--- src/rtl/fcmp_pipe.sv ---
// Pipelined IEEE-754 compare / branch-resolve unit: classify both operands, then resolve
// the requested predicate with IEEE unordered semantics. Depth is 1 or 2 register stages.
module fcmp_pipe #(
  parameter int EXP_W  = 8,
  parameter int MAN_W  = 23,
  parameter int STAGES = 2,
  parameter int TAG_W  = 5
) (
  input  logic                   clk,
  input  logic                   rstn,
  input  logic                   flush,
  input  logic                   in_valid,
  output logic                   in_ready,
  input  logic [2:0]             in_op,
  input  logic [EXP_W+MAN_W:0]   in_a,
  input  logic [EXP_W+MAN_W:0]   in_b,
  input  logic [TAG_W-1:0]       in_tag,
  output logic                   out_valid,
  input  logic                   out_ready,
  output logic                   out_res,
  output logic                   out_unord,
  output logic [TAG_W-1:0]       out_tag
);

  localparam int W = 1 + EXP_W + MAN_W;

  // Handshake: a transfer happens on a rising edge where valid & ready are both high;
  // valid never waits on ready, and a held result keeps its payload until it transfers.

  logic [EXP_W-1:0] w_exp_a, w_exp_b;
  logic [MAN_W-1:0] w_man_a, w_man_b;
  logic             w_nan_a, w_nan_b, w_zero_a, w_zero_b;
  logic             w_c_unord, w_c_eq_raw, w_c_mag_lt, w_c_sa, w_c_sb;

  assign w_exp_a    = in_a[W-2:MAN_W];
  assign w_exp_b    = in_b[W-2:MAN_W];
  assign w_man_a    = in_a[MAN_W-1:0];
  assign w_man_b    = in_b[MAN_W-1:0];
  assign w_nan_a    = (&w_exp_a) & (|w_man_a);
  assign w_nan_b    = (&w_exp_b) & (|w_man_b);
  assign w_zero_a   = ~|in_a[W-2:0];
  assign w_zero_b   = ~|in_b[W-2:0];
  assign w_c_unord  = w_nan_a | w_nan_b;
  assign w_c_eq_raw = (in_a == in_b) | (w_zero_a & w_zero_b);
  assign w_c_mag_lt = in_a[W-2:0] < in_b[W-2:0];
  assign w_c_sa     = in_a[W-1];
  assign w_c_sb     = in_b[W-1];

  // Sign-magnitude ordering: with both negative, the larger magnitude is the smaller value.
  function automatic logic resolve(input logic [2:0] op, input logic unord,
                                   input logic eq_raw, input logic mag_lt,
                                   input logic sa, input logic sb);
    logic lt;
    logic eq;
    lt = ~unord & ~eq_raw &
         ((sa & ~sb) | (~sa & ~sb & mag_lt) | (sa & sb & ~mag_lt));
    eq = ~unord & eq_raw;
    case (op)
      3'b000:  return eq;
      3'b001:  return ~eq;
      3'b100:  return lt;
      3'b101:  return ~unord & ~lt;
      3'b110:  return lt | eq;
      3'b111:  return ~unord & ~lt & ~eq;
      default: return 1'b0;
    endcase
  endfunction

  generate
    if (STAGES == 2) begin : g_two
      logic                 r_v1, r_unord1, r_eq1, r_lt1, r_sa1, r_sb1;
      logic [2:0]           r_op1;
      logic [TAG_W-1:0]     r_tag1;
      logic                 r_v2, r_res2, r_unord2;
      logic [TAG_W-1:0]     r_tag2;
      logic                 w_adv1, w_adv2;

      assign w_adv2   = ~r_v2 | out_ready;
      assign w_adv1   = ~r_v1 | w_adv2;
      assign in_ready = w_adv1 & ~flush;

      always_ff @(posedge clk or negedge rstn) begin
        if (!rstn) begin
          r_v1     <= 1'b0;
          r_op1    <= '0;
          r_unord1 <= 1'b0;
          r_eq1    <= 1'b0;
          r_lt1    <= 1'b0;
          r_sa1    <= 1'b0;
          r_sb1    <= 1'b0;
          r_tag1   <= '0;
        end else if (flush) begin
          r_v1 <= 1'b0;
        end else if (w_adv1) begin
          r_v1 <= in_valid;
          if (in_valid) begin
            r_op1    <= in_op;
            r_unord1 <= w_c_unord;
            r_eq1    <= w_c_eq_raw;
            r_lt1    <= w_c_mag_lt;
            r_sa1    <= w_c_sa;
            r_sb1    <= w_c_sb;
            r_tag1   <= in_tag;
          end
        end
      end

      always_ff @(posedge clk or negedge rstn) begin
        if (!rstn) begin
          r_v2     <= 1'b0;
          r_res2   <= 1'b0;
          r_unord2 <= 1'b0;
          r_tag2   <= '0;
        end else if (flush) begin
          r_v2 <= 1'b0;
        end else if (w_adv2) begin
          r_v2 <= r_v1;
          if (r_v1) begin
            r_res2   <= resolve(r_op1, r_unord1, r_eq1, r_lt1, r_sa1, r_sb1);
            r_unord2 <= r_unord1;
            r_tag2   <= r_tag1;
          end
        end
      end

      assign out_valid = r_v2;
      assign out_res   = r_res2;
      assign out_unord = r_unord2;
      assign out_tag   = r_tag2;
    end else if (STAGES == 1) begin : g_one
      logic             r_v, r_res, r_unord;
      logic [TAG_W-1:0] r_tag;
      logic             w_adv;

      assign w_adv    = ~r_v | out_ready;
      assign in_ready = w_adv & ~flush;

      always_ff @(posedge clk or negedge rstn) begin
        if (!rstn) begin
          r_v     <= 1'b0;
          r_res   <= 1'b0;
          r_unord <= 1'b0;
          r_tag   <= '0;
        end else if (flush) begin
          r_v <= 1'b0;
        end else if (w_adv) begin
          r_v <= in_valid;
          if (in_valid) begin
            r_res   <= resolve(in_op, w_c_unord, w_c_eq_raw, w_c_mag_lt, w_c_sa, w_c_sb);
            r_unord <= w_c_unord;
            r_tag   <= in_tag;
          end
        end
      end

      assign out_valid = r_v;
      assign out_res   = r_res;
      assign out_unord = r_unord;
      assign out_tag   = r_tag;
    end else begin : g_bad
      $error("fcmp_pipe: STAGES must be 1 or 2");
      assign in_ready  = 1'b0;
      assign out_valid = 1'b0;
      assign out_res   = 1'b0;
      assign out_unord = 1'b0;
      assign out_tag   = '0;
    end
  endgenerate

endmodule

--- config.mk ---
export PLATFORM = ihp-sg13g2
export DESIGN_NAME = fcmp_pipe
export DESIGN_NICKNAME = d
export VERILOG_FILES = /design/src/rtl/fcmp_pipe.sv
export SDC_FILE = /design/constraint.sdc
export NUM_CORES = 1
export LEC_CHECK = 0
export BUFFER_PORTS_ARGS = -buffer_cell sg13g2_buf_2
export CAP_MARGIN = 40
export CORE_MARGIN = 22
export CORE_UTILIZATION = 45
export DETAILED_ROUTE_END_ITERATION = 12
export PLACE_DENSITY = 0.76
export SYNTH_ARGS = -nofsm -noshare
export SYNTH_HDL_FRONTEND = slang
export SYNTH_SLANG_ARGS = --single-unit
--- constraint.sdc ---
create_clock -name clk -period 1.1 [get_ports clk]
set_input_delay 0.22 -clock clk [delete_from_list [all_inputs] [get_ports clk]]
set_output_delay 0.22 -clock clk [all_outputs]
set_load 0.01 [all_outputs]
==> impl_metrics.tcl, run 1 <==
set metrics [dict create \
    p_leak_uw 0.1883 \
    tightest_slew_ps 257.7 \
    outcome "finished, final reports clean" \
    period_needed_ps 1034 \
    vias 2406 \
    dp.cells 417 \
    syn2layout_area_growth_pct 44.99 \
    min_period_over_period 0.9401 \
    antenna_found_initial 0 \
    timing.rr.start "out_valid" \
    syn-cell-area_um2 3496 \
    p_sw_frac 0.2264 \
    grt_overflow 0 \
    synth_area_per_cell_um2 13.82 \
    diodes 0 \
    fill_cells 413 \
    startpoint_type "input port" \
    wl_per_cell_um 23.36 \
    rows 23 \
    nets 504 \
    fmax_mhz 967.0 \
    numCtsBuffers 5 \
    min_path_type "input port to register" \
    cts_tree "built" \
    start_util 0.4578 \
    final_util 0.6638 \
    crit_path_end_kind "register" \
    p_clk_frac 0.152 \
    final_layout_size_suffix_gt1_frac 0.2529 \
    ys_ff_latch 22 \
    synth_area_leaders "dfrbpq_1 31%, mux2_1 8.3%, xnor2_1 8.3%, nand2b_1 7.5%, nand4_1 6.2%" \
    slowest_delay_ps 260 \
    cts.sinks 22 \
    crit_path_end "g_two.r_eq1" \
    path_clk_slew_ps 40 \
    clock_path_buffers 2 \
    ant_nets 0 \
    die_w_um 132.1 \
    synth_top_cell_area_share 0.3083 \
    syn-num-nets 330 \
    internal-power_uw 1776 \
    fin_hold_ws_ps 182.3 \
    synth-main-ff-cell "dfrbpq_1" \
    p_seq_frac 0.571 \
    port_buffers 85 \
    r2r_cells 7 \
    drv_cap 0 \
    core_um2 7637 \
    vdd_ir_drop_max_mv 4.471 \
    rsz0062_at_grt "yes" \
    crit_start "in_b[4]" \
    p_per_area_nw_per_um2 452.9 \
    grt_pass1_vias 2459 \
    drt_iter0_drc 110 \
    ys.warnings.count 1 \
    die_h_um 132.1 \
    vias_per_cell 5.635 \
    crit_arrival_ps 1110 \
    io_pins 86 \
    grtUsageTotal 0.07650 \
    drt-pass1-iter-count 4 \
    die-area_um2 17460 \
    syn_inst 253 \
    crit_chain "buf_2, nor4_1, nand4_1, nor2_2, nand3_1, a21oi_1, a21o_1" \
    cts_hold_buf 0 \
    synth.distinct_cells 24 \
    required_ps 1180 \
    grt_pass1_wl_um 15200 \
    fin_skew_ps 2.419 \
    path_class "input port to register" \
    relSlewSlack 0.8972 \
    finalHoldViolCount 0 \
    finalNonFillerCells 427 \
    grt_max_degree 9 \
    seq_area_frac_synth 0.3083 \
    taps 0 \
    synth.most_common_cell "nand2b_1" \
    cp_slowest_cell "nor4_1" \
    drv_fanout 0 \
    htreeDepth 2 \
    cp_max_fo 3 \
    setup_viol 0 \
    synthTopCellsByCount "29 x nand2b_1, 22 x dfrbpq_1, 20 x nand4_1, 20 x xnor2_1" \
    drc 0 \
    drv_slew 0 \
    cts-root-buf "buf_4" \
    power.net_switching_uw 519.9 \
    comb_power_share 0.278 \
    ff2ff_setup_slack_ps 110 \
    reg2reg_to "g_two.r_lt1" \
    routed_wl_um 9974 \
    clkLatencyLatePin_ps 190 \
    place_hpwl_um 8648 \
    synth_top_area_cell "dfrbpq_1" \
    place.gp.congestion 0.6024 \
]
[repair_timing]
action,CTS,global route
endpoints found under the setup margin,0,2
hold endpoints to repair,0,0
resized for setup,0,9
setup buffers,0,3
[power groups by stage]
stage / Sequential (µW) / Clock, µW / Combinational [µW]
finish: 1310 / 348 / 637
global route: 1320 / 385 / 696
global placement: 1320 / 0 / 610
CTS: 1310 / 354 / 628
detailed placement: 1320 / 0 / 626
floorplan: 1330 / 0 / 270
[cell families (layout without fill, tap and decap cells)]
logic type,after synthesis,in the layout,synth area share
buf+inv,21,195,0.03529
xor+xnor,24,24,0.09964
compound gates,43,43,0.1240
simple gates,127,127,0.3498
flops,22,22,0.3083
mux,16,16,0.08303
[worst max-delay path, delay by kind of cell]
family	cells	cell delay [ps]
buffers and inverters	1	70
AOI/OAI and AO/OA	2	150
and+or+nand+nor	4	660
[layout by cell type, fill, tap and decap left out, types with 2 or more instances in the layout]
cell and count:
nand3b_1 7, xor2_1 4, and2_1 2, nor2b_1 10, xnor2_1 20, nor3_2 2
nor3_1 11, nand2_1 8, nor2_1 9, nand3_1 6, buf_8 2, nand2b_1 29
a21oi_1 14, buf_1 77, nand4_1 20, buf_2 88, nor4_1 15, nor4_2 4
mux2_1 16, a221oi_1 5, nor2_2 2, inv_1 20, a21o_1 4, dfrbpq_1 21
o21ai_1 19, buf_4 8
[sequential cells by signal, indices dropped and copies added (netlist names)]
name and cells:
g_two.r_eq1 1, g_two.r_lt1 1, g_two.r_op1 3, g_two.r_sa1 1, g_two.r_sb1 1, g_two.r_tag1 5, g_two.r_unord1 1, g_two.r_v1 1
out_res 1, out_tag 5, out_unord 1, out_valid 1
[stage by stage]
stage               TNS [ps]  setup slack [ps]  area (µm²)  power [µW]
floorplan                  0             29.15        3496        1596
global placement      -329.3            -131.3        4897        1930
detailed placement    -365.1            -144.8        4897        1949
CTS                        0             41.31        4981        2294
global route          -33.52            -32.95        5069        2403
finish                     0             65.91        5069        2296
[metal layers]
| layer | track usage | routed length, µm |
|---|---|---|
| Metal3 | 0.1190 | 4409 |
| Metal5 | 0 | 4 |
| Metal4 | 0 | 258 |
| Metal2 | 0.1966 | 5301 |
[how the worst min path moves through the flow]
stage	slack (ps)	endpoint	start	cells past startpoint
floorplan	270	g_two.r_v1	flush	1
global placement	290	out_res	out_res	2
detailed placement	290	out_res	out_res	2
CTS	180	g_two.r_v1	flush	2
global route	180	g_two.r_v1	flush	2
finish	180	g_two.r_v1	flush	2
[final cells by class]
cell class                 instances  area, µm²  share of cell area
clock inverter                     2      10.89            0.002147
timing repair buffer             170       1448              0.2856
inverter                          18      97.98             0.01933
clock buffer                       5      72.58             0.01432
multi-input combinational        210       2361              0.4656
sequential                        22       1080              0.2130
No activity file was read; power rests on OpenSTA's default activity.
==> run 2: changes to the inputs <==
Settings changed: REMOVE_ABC_BUFFERS set to 1.
==> run 2 against run 1 <==
Compared with the run above:
- sequential power barely moved
- clock skew fell by 0.94 ps
- register-to-register slack got worse by 40 ps
- wire length fell by 3.1%
- utilization rose by 0.19 points
- largest cell class unchanged
- highest routed layer is now Metal4
==> impl_metrics.tcl, run 2 (synthesis gave the netlist of run 1 again) <==
set metrics [dict create \
    drt-pass1-iter-count 4 \
    min_period_over_period 0.9714 \
    drv_cap 0 \
    grt_pass1_wl_um 15230 \
    final_cell_mix "86 x buf_2, 85 x buf_1, 29 x nand2b_1, 21 x dfrbpq_1" \
    core_um2 7637 \
    whs_path_depth 2 \
    die-area_um2 17460 \
    cts.sinks 22 \
    final_layout_size_suffix_gt1_frac 0.2356 \
    nets 510 \
    tightest_slew_ps 222.8 \
    die_h_um 132.1 \
    clock_path_buffers 2 \
    vias_per_cell 5.432 \
    path_class "register to primary output" \
    r2r_cells 8 \
    start_util 0.4578 \
    slowest_delay_ps 190 \
    cp_top_family "buffers and inverters" \
    design_area_um2 5084 \
    clkLatencyLatePin_ps 190 \
    ant_nets 0 \
    startpoint_type "register" \
    ff2ff_setup_slack_ps 70 \
    place_hpwl_um 8323 \
    grt_max_degree 9 \
    p_leak_uw 0.1914 \
    htreeDepth 2 \
    crit_arrival_ps 850 \
    wl_metal3_um 4227 \
    drv_fanout 0 \
    taps 0 \
    outcome "finished, final reports clean" \
    numCtsBuffers 5 \
    port_buffers 85 \
    drc 0 \
    grt_pass1_vias 2518 \
    drv_slew 0 \
    reg2reg_to "g_two.r_lt1" \
    power.net_switching_uw 513.6 \
    grt_overflow 0 \
    diodes 0 \
    cts-root-buf "buf_4" \
    cp_slowest_cell "dfrbpq_1" \
    p_clk_frac 0.150 \
    crit_buf_inv 4 \
    cpMostUsedCell "buf_1" \
    path_clk_slew_ps 40 \
    vias 2352 \
    rows 23 \
    antenna_found_initial 0 \
    fmax_mhz 935.9 \
    wl_metal2_um 5310 \
    p_sw_frac 0.2241 \
    required_ps 880 \
    internal-power_uw 1778 \
    p_per_area_nw_per_um2 450.7 \
    grtUsageTotal 0.07564 \
    routed_wl_um 9665 \
    min_to "out_valid" \
    cp_max_fo 2 \
    place_area_um2 4886 \
    cts_tree "built" \
    comb_power_share 0.277 \
    crit_chain "nand3b_1, nor2b_2, buf_1, buf_1, buf_1, buf_2" \
    syn2layout_area_growth_pct 45.41 \
    crit_path_end_kind "primary output" \
    wl_metal4_um 127 \
    finalHoldViolCount 0 \
    die_w_um 132.1 \
    setup_viol 0 \
    cts_hold_buf 0 \
    drt_iter0_drc 113 \
    vdd_ir_drop_max_mv 4.507 \
    worst-path-stages 6 \
    place.gp.congestion 0.5851 \
    wl_per_cell_um 22.32 \
    fin_skew_ps 1.479 \
    rsz0062_at_grt "yes" \
    relSlewSlack 0.9112 \
    final_common_cell "buf_2" \
    p_total_uw 2291 \
    period_needed_ps 1069 \
    fill_cells 392 \
    p_seq_frac 0.573 \
    min_path_type "input port to register" \
    timing.rr.start "out_valid" \
    io_pins 86 \
    worstHoldStart "flush" \
]
run 2: worst max path at each step:
stage / slack, ps / endpoint / start
6_report: 30 / in_ready / g_two.r_v1
5_1_grt: -30 / g_two.r_lt1 / out_valid
4_1_cts: 40 / g_two.r_eq1 / in_a[18]
3_5_place_dp: -160 / g_two.r_eq1 / in_a[18]
3_3_place_gp: -120 / g_two.r_lt1 / in_a[29]
2_1_floorplan: -200 / g_two.r_lt1 / out_ready
run 2: through the flow:
step,hold WS (ps),cells,utilization,setup TNS (ps),setup slack (ps)
after global placement,279.2,416,0.6398,-319.4,-124.9
after CTS,174.6,423,0.6507,0,38.72
after detailed placement,285.1,416,0.6398,-378.1,-157.5
final,185.7,433,0.6657,0,31.46
after global routing,189.6,433,0.6657,-42.93,-30.01
after floorplan,272.7,250,-,-236.7,-201.0
run 2: worst register-to-register path: stages (launching register included):
cell and delay, ps:
dfrbpq_2 190, nand3b_1 50, nor2b_2 110, nand4_1 90, buf_2 120, buf_1 70, o21ai_1 80, a21oi_1 50
a221oi_1 140
run 2: routing by layer:
metal / part of all wire / vias to the layer above / global-route usage
Metal1: - / 1299 / -
Metal2: 0.55 / 1010 / 0.1939
Metal3: 0.44 / 43 / 0.1179
Metal4: 0.013 / 0 / 0
Metal5: 0 / - / 0
run 2: cell type report:
type                            count  area, µm²  share of cell area
Sequential cell                    22       1080              0.2123
Clock buffer                        5      72.58             0.01428
Clock inverter                      2      10.89            0.002141
Inverter                           18      97.98             0.01927
Multi-Input combinational cell    210       2335              0.4593
Timing Repair Buffer              176       1488              0.2926
run 2: power by group through the flow:
stage | sequential (µW) | clock (µW) | combinational [µW]
final | 1310 | 344 | 634
after global routing | 1330 | 375 | 695
after CTS | 1320 | 352 | 624
after detailed placement | 1330 | 0 | 620
after global placement | 1320 | 0 | 609
after floorplan | 1330 | 0 | 267
run 2: timing repair:
item	CTS	global route
setup buffers	0	10
setup endpoints to repair	0	2
resized for setup	0	5
==> run 3: changes to the inputs <==
Settings changed: PLACE_DENSITY 0.76 to 0.72.
==> run 3 against run 2 <==
Compared with the run above:
- die area did not move
- clock power about the same
- cell count decreased by 1.6%
- first-iteration DRC count decreased by 11%
- via count grew 1.2%
- register-to-register slack lost 30 ps
- clock-buffer cell count unchanged
==> impl_metrics.tcl, run 3 (synthesis gave the netlist of run 1 again) <==
set metrics [dict create \
    outcome "finished, final reports clean" \
    vdd_ir_drop_max_mv 5.273 \
    p_leak_uw 0.1838 \
    crit_path_end_kind "register" \
    relSlewSlack 0.9162 \
    internal-power_uw 1774 \
    crit_arrival_ps 1110 \
    final_cell_mix "92 x buf_2, 74 x buf_1, 29 x nand2b_1" \
    wl_per_cell_um 22.91 \
    fin_skew_ps 3.140 \
    drt_iter0_drc 101 \
    place.gp.congestion 0.5702 \
    p_sw_frac 0.2236 \
    cp_max_fo 4 \
    cts_tree "built" \
    finalHoldViolCount 0 \
    port_buffers 85 \
    p_total_uw 2285 \
    cts-root-buf "buf_4" \
    slowest_delay_ps 190 \
    cp_slowest_cell "dfrbpq_2" \
    p_per_area_nw_per_um2 455.1 \
    grt_max_degree 9 \
    nets 503 \
    place_hpwl_um 8596 \
    final_common_cell "buf_2" \
    tightest_slew_ps 210.1 \
    whs_path_depth 2 \
    design_area_um2 5020 \
    setup_viol 0 \
    metal4_usage 0 \
    grt_pass1_vias 2460 \
    taps 0 \
    cts.sinks 22 \
    core_um2 7637 \
    rows 23 \
    period_needed_ps 1057 \
    crit_chain "nand3b_1, nor2b_2, nand4_1, buf_2, buf_1, o21ai_1, a21oi_1, a221oi_1" \
    fmax_mhz 946.5 \
    vias 2380 \
    path_class "register to register" \
    drv_cap 0 \
    grtUsageTotal 0.07511 \
    htreeDepth 2 \
    rsz0062_at_grt "yes" \
    drv_slew 0 \
    worst-path-stages 8 \
    crit_buf_inv 2 \
    die_h_um 132.1 \
    place_area_um2 4888 \
    start_util 0.4578 \
    numCtsBuffers 5 \
    drv_fanout 0 \
    routed_wl_um 9759 \
    cp_top_family "compound AO/OA/AOI/OAI gates" \
    path_clk_slew_ps 40 \
    power.net_switching_uw 510.9 \
    min_path_type "input port to register" \
    comb_power_share 0.275 \
    r2r_cells 8 \
    required_ps 1150 \
    grt_busiest_layer "Metal2" \
    drc 0 \
    final_layout_size_suffix_gt1_frac 0.2488 \
    clkLatencyLatePin_ps 190 \
    use_metal3 0.1159 \
    grt_pass1_wl_um 14820 \
    p_clk_frac 0.151 \
    io_pins 86 \
    startpoint_type "register" \
    drt-pass1-iter-count 4 \
    antenna_found_initial 0 \
    ant_nets 0 \
    use_metal2 0.1942 \
    cts_hold_buf 0 \
    p_seq_frac 0.575 \
    grt_overflow 0 \
    fill_cells 444 \
    min_period_over_period 0.9605 \
    diodes 0 \
    die_w_um 132.1 \
    syn2layout_area_growth_pct 43.59 \
    clock_path_buffers 2 \
    vias_per_cell 5.587 \
    die-area_um2 17460 \
]
-- run 3: changes by cell type in the layout (fill, tap and decap cells not counted), sizes merged --
cell	delta
buf	-7
-- run 3: cell type report --
cell class	instances	area, µm²	area share
clock inverter	2	10.89	0.002168
sequential	22	1081	0.2154
multi-input combinational	210	2324	0.4630
timing repair buffer	169	1433	0.2855
inverter	18	97.98	0.01952
clock buffer	5	72.58	0.01446
-- run 3: repair_timing --
item,4_1_cts,5_1_grt
setup endpoints to repair,1,2
setup buffers,1,1
gates resized for setup,0,5
hold endpoints to repair,0,0
pin swaps,1,1
cloned,0,0
-- run 3: metrics by stage --
stage                     utilization  TNS (ps)  setup slack (ps)  std cells  hold WS [ps]
after floorplan                     -    -236.7            -201.0        250         272.7
after global placement         0.6401    -408.0            -163.8        417         279.7
after detailed placement       0.6401    -432.3            -180.5        417         303.1
after CTS                      0.6522         0             23.26        425         172.0
after global routing           0.6574    -55.56            -55.56        426         164.2
final                          0.6574         0             43.44        426         180.3
-- run 3: path summary, 6_finish.rpt --
check | startpoint | to | slack (ps)
max | out_valid | g_two.r_lt1 | 40
min | flush | g_two.r_v1 | 180
max reg2reg | out_valid | g_two.r_lt1 | 40
min reg2reg | g_two.r_v1 | out_valid | 310
max in group asynchronous | rstn | out_tag[4] | 600
min in group asynchronous | rstn | out_tag[1] | 230
-- run 3: layer usage --
| layer | vias to the layer above | share of wire | routed length [µm] |
|---|---|---|---|
| Metal1 | 1290 | - | - |
| Metal5 | - | 0 | 0 |
| Metal2 | 1049 | 0.56 | 5441 |
| Metal3 | 41 | 0.43 | 4156 |
| Metal4 | 0 | 0.016 | 161 |
-- run 3: power by group through the flow --
stage / Combinational (µW) / Sequential (µW) / Clock, µW
final: 627 / 1310 / 344
after detailed placement: 621 / 1330 / 0
after floorplan: 267 / 1330 / 0
after global routing: 683 / 1320 / 386
after CTS: 626 / 1310 / 356
after global placement: 606 / 1320 / 0
